$ cat src/rtl/cpu_stack_pkg.sv
`default_nettype none
// ============================================================================
//  Module      : cpu_stack_pkg
//  Description : Shared widths, default depth and entry tag encodings for
//                the decode-stage operand stack and its writeback producer.
//  Revision    : 1.0 - initial parametrised operand stack support
// ============================================================================
package cpu_stack_pkg;

  // Entry layout: {tag[2:0], value[31:0]}
  localparam int STACK_TAG_W   = 3;
  localparam int STACK_VALUE_W = 32;
  localparam int STACK_WIDTH   = STACK_TAG_W + STACK_VALUE_W;  // 35
  localparam int STACK_POP_W   = 11;
  localparam int STACK_DEPTH   = 64;

  // Tag field encodings held in the top 3 bits of every entry
  typedef enum logic [STACK_TAG_W-1:0] {
    TAG_NONE  = 3'd0,
    TAG_INT   = 3'd1,
    TAG_ADDR  = 3'd2,
    TAG_RET   = 3'd3,
    TAG_FRAME = 3'd4,
    TAG_CONST = 3'd5
  } stack_tag_e;

  // Assemble an entry from its tag and 32-bit payload
  function automatic logic [STACK_WIDTH-1:0] stack_entry(
    input stack_tag_e                 tag,
    input logic [STACK_VALUE_W-1:0]   value
  );
    return {tag, value};
  endfunction

  // Extract the tag field from an entry
  function automatic stack_tag_e stack_tag(input logic [STACK_WIDTH-1:0] entry);
    return stack_tag_e'(entry[STACK_WIDTH-1 -: STACK_TAG_W]);
  endfunction

endpackage
`default_nettype wire

$ cat src/rtl/cpu_operand_stack.sv
`default_nettype none
// ============================================================================
//  Module      : cpu_operand_stack
//  Description : DEPTH x WIDTH operand stack. Exposes the top TOPS entries
//                combinationally; applies one writeback update per cycle
//                (flush, else multi-entry pop then optional push) and keeps
//                occupancy plus sticky overflow/underflow flags.
//  Revision    : 1.0 - initial parametrised operand stack
// ============================================================================
module cpu_operand_stack
  import cpu_stack_pkg::*;
#(
  parameter int WIDTH = STACK_WIDTH,
  parameter int DEPTH = STACK_DEPTH,
  parameter int TOPS  = 2,
  parameter int POP_W = STACK_POP_W
) (
  input  logic                       clk,
  input  logic                       rst,
  input  logic                       st__pop,
  input  logic [POP_W-1:0]           st__to_pop,
  input  logic                       st__push,
  input  logic [WIDTH-1:0]           st__to_push,
  input  logic                       st__flush,
  input  logic                       st__err_clr,
  output logic [TOPS*WIDTH-1:0]      st__top,
  output logic [$clog2(DEPTH+1)-1:0] st__count,
  output logic                       st__empty,
  output logic                       st__full,
  output logic                       st__err_overflow,
  output logic                       st__err_underflow
);

  localparam int CNT_W  = $clog2(DEPTH+1);
  localparam int ADDR_W = (DEPTH > 1) ? $clog2(DEPTH) : 1;
  // Pop count and occupancy are compared at the wider of the two widths so a
  // large pop request never wraps into a small legal one.
  localparam int CMP_W  = (POP_W > CNT_W) ? POP_W : CNT_W;

  localparam logic [CNT_W-1:0] C_DEPTH = CNT_W'(DEPTH);

  // Storage is deliberately not reset; only entries below r_count are visible
  logic [WIDTH-1:0] r_mem [DEPTH];
  logic [CNT_W-1:0] r_count;
  logic             r_err_overflow;
  logic             r_err_underflow;

  logic [CMP_W-1:0] w_pop_n;
  logic [CMP_W-1:0] w_count_ext;
  logic             w_underflow;
  logic [CNT_W-1:0] w_c1;
  logic             w_push_ok;
  logic             w_overflow;
  logic [CNT_W-1:0] w_next_count;

  // Pop stage then push stage of the single per-cycle update
  always_comb begin
    w_pop_n      = st__pop ? CMP_W'(st__to_pop) : '0;
    w_count_ext  = CMP_W'(r_count);
    w_underflow  = (w_pop_n > w_count_ext);
    // Truncation is safe here: only taken when w_pop_n <= r_count
    w_c1         = w_underflow ? '0 : (r_count - CNT_W'(w_pop_n));
    w_push_ok    = st__push && (w_c1 < C_DEPTH);
    w_overflow   = st__push && !w_push_ok;
    w_next_count = w_push_ok ? (w_c1 + CNT_W'(1)) : w_c1;
  end

  // Occupancy and sticky error flags; flush discards entries but not errors
  always_ff @(posedge clk or posedge rst) begin
    if (rst) begin
      r_count         <= '0;
      r_err_overflow  <= 1'b0;
      r_err_underflow <= 1'b0;
    end else begin
      if (st__flush) begin
        r_count <= '0;
      end else begin
        r_count <= w_next_count;
      end
      // A fresh error in the clearing cycle takes priority over the clear
      r_err_overflow  <= (r_err_overflow  & ~st__err_clr) | (w_overflow  & ~st__flush);
      r_err_underflow <= (r_err_underflow & ~st__err_clr) | (w_underflow & ~st__flush);
    end
  end

  // Entry write for an accepted push, landing just above the post-pop top
  always_ff @(posedge clk) begin
    if (!st__flush && w_push_ok) begin
      r_mem[w_c1[ADDR_W-1:0]] <= st__to_push;
    end
  end

  // Slice k shows the entry k below the top, or zeros past the bottom
  for (genvar k = 0; k < TOPS; k++) begin : g_top
    logic             w_valid;
    logic [CNT_W-1:0] w_idx;

    assign w_valid = (r_count > CNT_W'(k));
    assign w_idx   = r_count - CNT_W'(k + 1);
    assign st__top[k*WIDTH +: WIDTH] = w_valid ? r_mem[w_idx[ADDR_W-1:0]] : '0;
  end

  assign st__count         = r_count;
  assign st__empty         = (r_count == '0);
  assign st__full          = (r_count == C_DEPTH);
  assign st__err_overflow  = r_err_overflow;
  assign st__err_underflow = r_err_underflow;

endmodule
`default_nettype wire

$ cat config.mk
export PLATFORM = ihp-sg13g2
export DESIGN_NAME = cpu_operand_stack
export DESIGN_NICKNAME = d
export VERILOG_FILES = /design/src/rtl/cpu_stack_pkg.sv /design/src/rtl/cpu_operand_stack.sv
export SDC_FILE = /design/constraint.sdc
export NUM_CORES = 2
export LEC_CHECK = 0
export ABC_AREA = 1
export CORE_UTILIZATION = 60
export CTS_CLUSTER_DIAMETER = 50
export DETAILED_ROUTE_END_ITERATION = 10
export DONT_BUFFER_PORTS = 1
export PLACE_DENSITY = 0.8
export SETUP_SLACK_MARGIN = 0.1
export SLEW_MARGIN = 20
export SYNTH_ARGS = -nofsm -noshare
export SYNTH_HDL_FRONTEND = slang
export SYNTH_SLANG_ARGS = --single-unit
$ cat constraint.sdc
create_clock -name clk -period 3 [get_ports clk]
set_clock_uncertainty 0.2 [all_clocks]
set_input_delay 0.15 -clock clk [delete_from_list [all_inputs] [get_ports clk]]
set_output_delay 0.15 -clock clk [all_outputs]
set_load 0.01 [all_outputs]
# [Word-level counts from Yosys, hierarchy flattened]
# Memories as Yosys holds them, arrays and structs flattened.
# Index checks and enable logic that the tools add are counted.
[classes] addsub=4 order_cmp=4 eq_ne=1 n_mux=8 n_bitwise=8 n_reduce_logical=6
[op_table] cell="35-bit two-way mux" count=2
[op_table] cell="7-bit two-way mux" count=3
[op_table] cell="7-bit by 1-bit > comparator with 1-bit output, second input constant" count=2
[op_table] cell="11-bit by 7-bit > comparator with 1-bit output" count=1
[op_table] cell="11-bit two-way mux" count=1
[op_table] cell="7-bit by 1-bit adder with 7-bit output, second input constant" count=1
[op_table] cell="7-bit == test, second input constant" count=1
[op_table] cell="7-bit zero test" count=1
[op_table] cell="7-bit < comparator, second input constant" count=1
[op_table] cell="7-bit subtractor" count=1
[op_table] cell="6-bit by 1-bit subtractor with 6-bit output, second input constant" count=1
[op_table] cell="6-bit by 2-bit subtractor with 6-bit output, second input constant" count=1
[op_table] cell="1-bit AND" count=4
[op_table] cell="1-bit logical AND" count=3
[op_table] cell="1-bit zero test" count=2
[op_table] cell="1-bit two-way mux" count=2
[op_table] cell="1-bit inverter" count=2
[op_table] cell="1-bit OR" count=2
[totals] register_bits=9 ramBits=2240 inputBits=52 out_inout_bits=81 mem_count=1
[mem_list] name="r_mem" depth=64 word_bits=35 rd=2 rd_ports_with_merged_regs=0 write_ports=1 line="cpu_operand_stack.sv:43" source="logic [WIDTH-1:0] r_mem [DEPTH];"

# [Depth between registers and ports, before layout]
[logic_depth] word_depth=9 mapped_depth=24

# [Worst setup path before layout]
# OpenSTA, ideal clock, no wires.
[synth_path] path_type="register to register" start="register r_count[4], in the netlist st__count[4]" end="memory r_mem[15][12] (netlist bit)" arrival_ps=1768 slack_ps=914 path_stages_with_launch=25 path_buffers=7 synth_period_minus_slack_ps=2086 path_cell_list="dfrbpq_1 buf_8 inv_4 nand3_1 buf_2 nor2b_2 nand2_2 nor2_2 nand2_1 nand2_2 nor2_2 nor2_2 buf_8 nand2_2 nand3_1 buf_4 nor3_2 inv_2 nor2_2 buf_16 nand2_2 buf_8 buf_16 nand2_2 nand2_2"
[synth_between] elab_chain_cells=7 word_cells_on_any_way=8
[synth_rtl] element="start: declaration" line="cpu_operand_stack.sv:44" source="logic [CNT_W-1:0] r_count;"
[synth_rtl] element="start signal: assignment" line="cpu_operand_stack.sv:78" source="r_count <= w_next_count;"
[synth_rtl] element="11-bit by 7-bit > comparator with 1-bit output / 7-bit subtractor (equally long branches)" line="cpu_operand_stack.sv:60, cpu_operand_stack.sv:62"
[synth_rtl] element="7-bit two-way mux (*)" line="cpu_operand_stack.sv:62" source="w_c1 = w_underflow ? '0 : (r_count - CNT_W'(w_pop_n));"
[synth_rtl] element="7-bit < comparator" line="cpu_operand_stack.sv:63" source="w_push_ok = st__push && (w_c1 < C_DEPTH);"
[synth_rtl] element="1-bit logical AND" line="cpu_operand_stack.sv:63"
[synth_rtl] element="1-bit logical AND" line="cpu_operand_stack.sv:88" source="if (!st__flush && w_push_ok) begin"
[synth_rtl] element="1-bit two-way mux" line="cpu_operand_stack.sv:88"
[synth_rtl] element="1-bit two-way mux (implied by the code)" line="cpu_operand_stack.sv:89" source="r_mem[w_c1[ADDR_W-1:0]] <= st__to_push;"
[synth_rtl] element="end: declaration" line="cpu_operand_stack.sv:43"
# Every way passes the cells marked *; elsewhere a longest branch is shown, timed or not.

# [Final worst setup path]
[layout_path] start="input st__pop" end="memory r_mem[12][29] (netlist bit)"
[layout_between] elab_chain_cells=8 word_cells_on_any_way=9
[layout_rtl] element="start: declaration" line="cpu_operand_stack.sv:20" source="input logic st__pop,"
[layout_rtl] element="11-bit two-way mux (*)" line="cpu_operand_stack.sv:58" source="w_pop_n = st__pop ? CMP_W'(st__to_pop) : '0;"
[layout_rtl] element="11-bit by 7-bit > comparator with 1-bit output / 7-bit subtractor (equally long branches)" line="cpu_operand_stack.sv:60, cpu_operand_stack.sv:62"
[layout_rtl] element="7-bit two-way mux (*)" line="cpu_operand_stack.sv:62"
[layout_rtl] element="7-bit < comparator" line="cpu_operand_stack.sv:63"
[layout_rtl] element="1-bit logical AND" line="cpu_operand_stack.sv:63"
[layout_rtl] element="1-bit logical AND" line="cpu_operand_stack.sv:88"
[layout_rtl] element="1-bit two-way mux" line="cpu_operand_stack.sv:88"
[layout_rtl] element="1-bit two-way mux (implied by the code)" line="cpu_operand_stack.sv:89"
# Marks and branches as above.

==> impl_metrics.yaml <==
die:
  die_w_um: 638.7
  pin_count: 133
  core_um2: 362600
  die_y_um: 638.7
  tap-cell-count: 0
  die-area_um2: 407900
  start_util: 0.6030
  rows: 159
cts:
  cts_root_buf: "buf_16"
  clock_latency_ns: 0.50
  cts_tree: "done"
  cts_buffers: 444
  cts.sinks: 2249
  htreeDepth: 6
  cts_buffer_depth: 4
  path_clk_slew_ns: 0.02
min_path:
  hold_class: "reg -> reg"
  min_path_cells: 2
route:
  drc: 0
  wirelength_um: 702900
  route.vias.total: 130700
  wl_per_cell_um: 38.91
  drt_iter0_drc: 16870
  detail-route-antenna-nets: 0
  dr.pass1.iters: 6
  viasPerCell: 7.235
global_route:
  grt_pass1_wl_um: 959400
  grt_max_degree: 17
  grt_pass1_vias: 114700
  grtUsageTotal: 0.2060
  grt_overflow: 0
  antenna_found_initial: 10
timing:
  fmax_ghz: 0.3255
  period_share: 1.024
  maxSlewHeadroom: 0.7903
  setup_tns_ns: -0.4109
  hold_viol: 0
  setup_viol: 29
  timing.hold.ws_ns: 0.1027
  tightest_slew_ns: 0.5257
  setup_ws_ns: -0.07221
  rsz0062_at_grt: "true"
  post-route-min-period_ns: 3.072
  drv_fanout: 4
  slew_viol_final: 0
critical_path:
  worst-path-max-fanout: 8
  worstPathArrival_ns: 3.21
  cp-end-kind: "flop"
  worstRegToRegCells: 21
  required_ns: 3.14
  startpoint_type: "primary input"
  setup.worst_path.class: "in -> reg"
final_layout:
  final_layout_size_suffix_gt1_frac: 0.1420
  utilization: 0.7593
  multi_input_area_um2: 89610
  seq_area_um2: 110200
  finalNonFillerCells: 18060
  n_fill_cell: 14190
  syn2layout_area_growth_pct: 25.94
  stdcell_area_um2: 275400
  finalNetCount: 17850
  final_common_cell: "nand2_1"
  final_cell_mix: "nand2_1, dfrbpq_1, tiehi, o21ai_1, nand3_1"
power_and_ir_drop:
  p_int_mw: 72.63
  switching_power_mw: 18.88
  combPwrFrac: 0.111
  power_density_nw_per_um2: 332.3
  swShare: 0.2063
  p_leak_nw: 7746
  pwr-share-clk: 0.404
  finalPower_mw: 91.51
  p_seq_frac: 0.485
  ir_drop_mv: 26.56
synthesis:
  syn_inst: 13830
  yosysWarnings: 1
  avgSynthCellArea_um2: 15.81
  synthesis.area_um2: 218700
  synth.distinct_cells: 34
  yosys_register_bits: 2249
  synth_seq_area_share: 0.5040
run:
  maxCapViolCount: 0
outcome:
  status: "finished with violations"
  failed_checks: "fanout limit, setup timing"
placed_design:
  dpl.cell_count: 17080
  place_area_um2: 239400
  pre_cts_ws_ns: 0.002879
  routabilityCongestion: 0.5699
  port_buffers: 0
  dp_hpwl_um: 511100
-- flip-flops by register name, summed over array words and instances, names as in the netlist --
signal / flops
r_mem: 2240
st__count: 7
st__err_overflow: 1
st__err_underflow: 1
-- worst paths after layout --
check	startpoint	to	slack, ns
worst max-delay path	st__pop	r_mem[12][29]$_DFFE_PP_	-0.07
worst min-delay path	r_mem[21][27]$_DFFE_PP_	r_mem[21][27]$_DFFE_PP_	0.10
worst max register to register	st__count[1]$_DFF_PP0_	r_mem[35][5]$_DFFE_PP_	0.06
worst min register to register	r_mem[21][27]$_DFFE_PP_	r_mem[21][27]$_DFFE_PP_	0.10
max in group asynchronous	rst	st__err_underflow$_DFF_PP0_	2.24
min in group asynchronous	rst	st__count[2]$_DFF_PP0_	0.28
-- synth_stat cells (all sizes together) --
cell,n,share of area
buf,1585,0.087
nand2,3562,0.12
xor2,3,0.00020
nand3,1948,0.081
o21ai,1996,0.083
nand2b,6,0.00027
dfrbpq,2249,0.50
nor4,1,0.000050
mux2,1,0.000083
nor2b,16,0.00080
xnor2,11,0.00073
a22oi,1627,0.081
a21oi,304,0.013
inv,76,0.0020
nor2,33,0.0013
and2,10,0.00042
tiehi,1,0.000033
a221oi,92,0.0061
a21o,5,0.00029
nor3,9,0.00054
or4,1,0.000066
nand4,293,0.015
-- layer usage --
metal	global-route usage	up-vias	wire length, um
Metal5	0.003858	-	8813
Metal3	0.3177	12940	291800
Metal1	-	57080	-
Metal4	0.05517	784	121300
Metal2	0.4637	59890	281000
-- timing repair --
| action | in CTS | in global routing |
|---|---|---|
| gates resized for setup | 629 | 852 |
| hold endpoints to repair | 1488 | 62 |
| setup buffers | 10 | 129 |
| pin swaps | 72 | 266 |
| endpoints found under the setup margin | 115 | 1674 |
| hold buffers | 61 | 37 |
-- critical path, cell delays in order --
cell and delay [ns]:
dlygate4sd3_1 0.39, nand2_2 0.06, dlygate4sd3_1 0.40, nor2b_2 0.05, o21ai_1 0.13, inv_2 0.05
a21oi_2 0.09, xnor2_1 0.36, inv_4 0.11, nor2_2 0.13, inv_2 0.06, nor2_2 0.20
nand2_1 0.31, buf_2 0.22, buf_1 0.27, nand2_1 0.12, o21ai_1 0.09
-- cells by family after synthesis --
group                     synth area share
muxes                           0.00008300
other                           0.00003320
and+or+nand+nor                     0.2236
xor gates and xnor gates         0.0009297
AOI/OAI and AO/OA                   0.1827
buffers and inverters              0.08866
DFF                                 0.5040
-- power by group through the flow --
stage | Clock (mW) | Combinational, mW | Sequential, mW
after floorplan | 0 | 4.49 | 44.2
after global placement | 0 | 7.83 | 44.5
after detailed placement | 0 | 7.99 | 44.6
after CTS | 36.6 | 8.66 | 44.3
after global routing | 37.8 | 10.7 | 44.4
final | 37.0 | 10.2 | 44.3
-- final cells by class --
class / instances / share of cell area
clock buffers: 554 / 0.08644
diodes: 19 / 0.0003756
clock inverters: 136 / 0.003519
multi-input cells: 9918 / 0.3254
flip-flops and latches: 2249 / 0.4001
inverters: 76 / 0.001944
repair buffers: 2871 / 0.1231
tie cells: 2240 / 0.05904
Note: power is estimated with default switching activity, not from simulation.
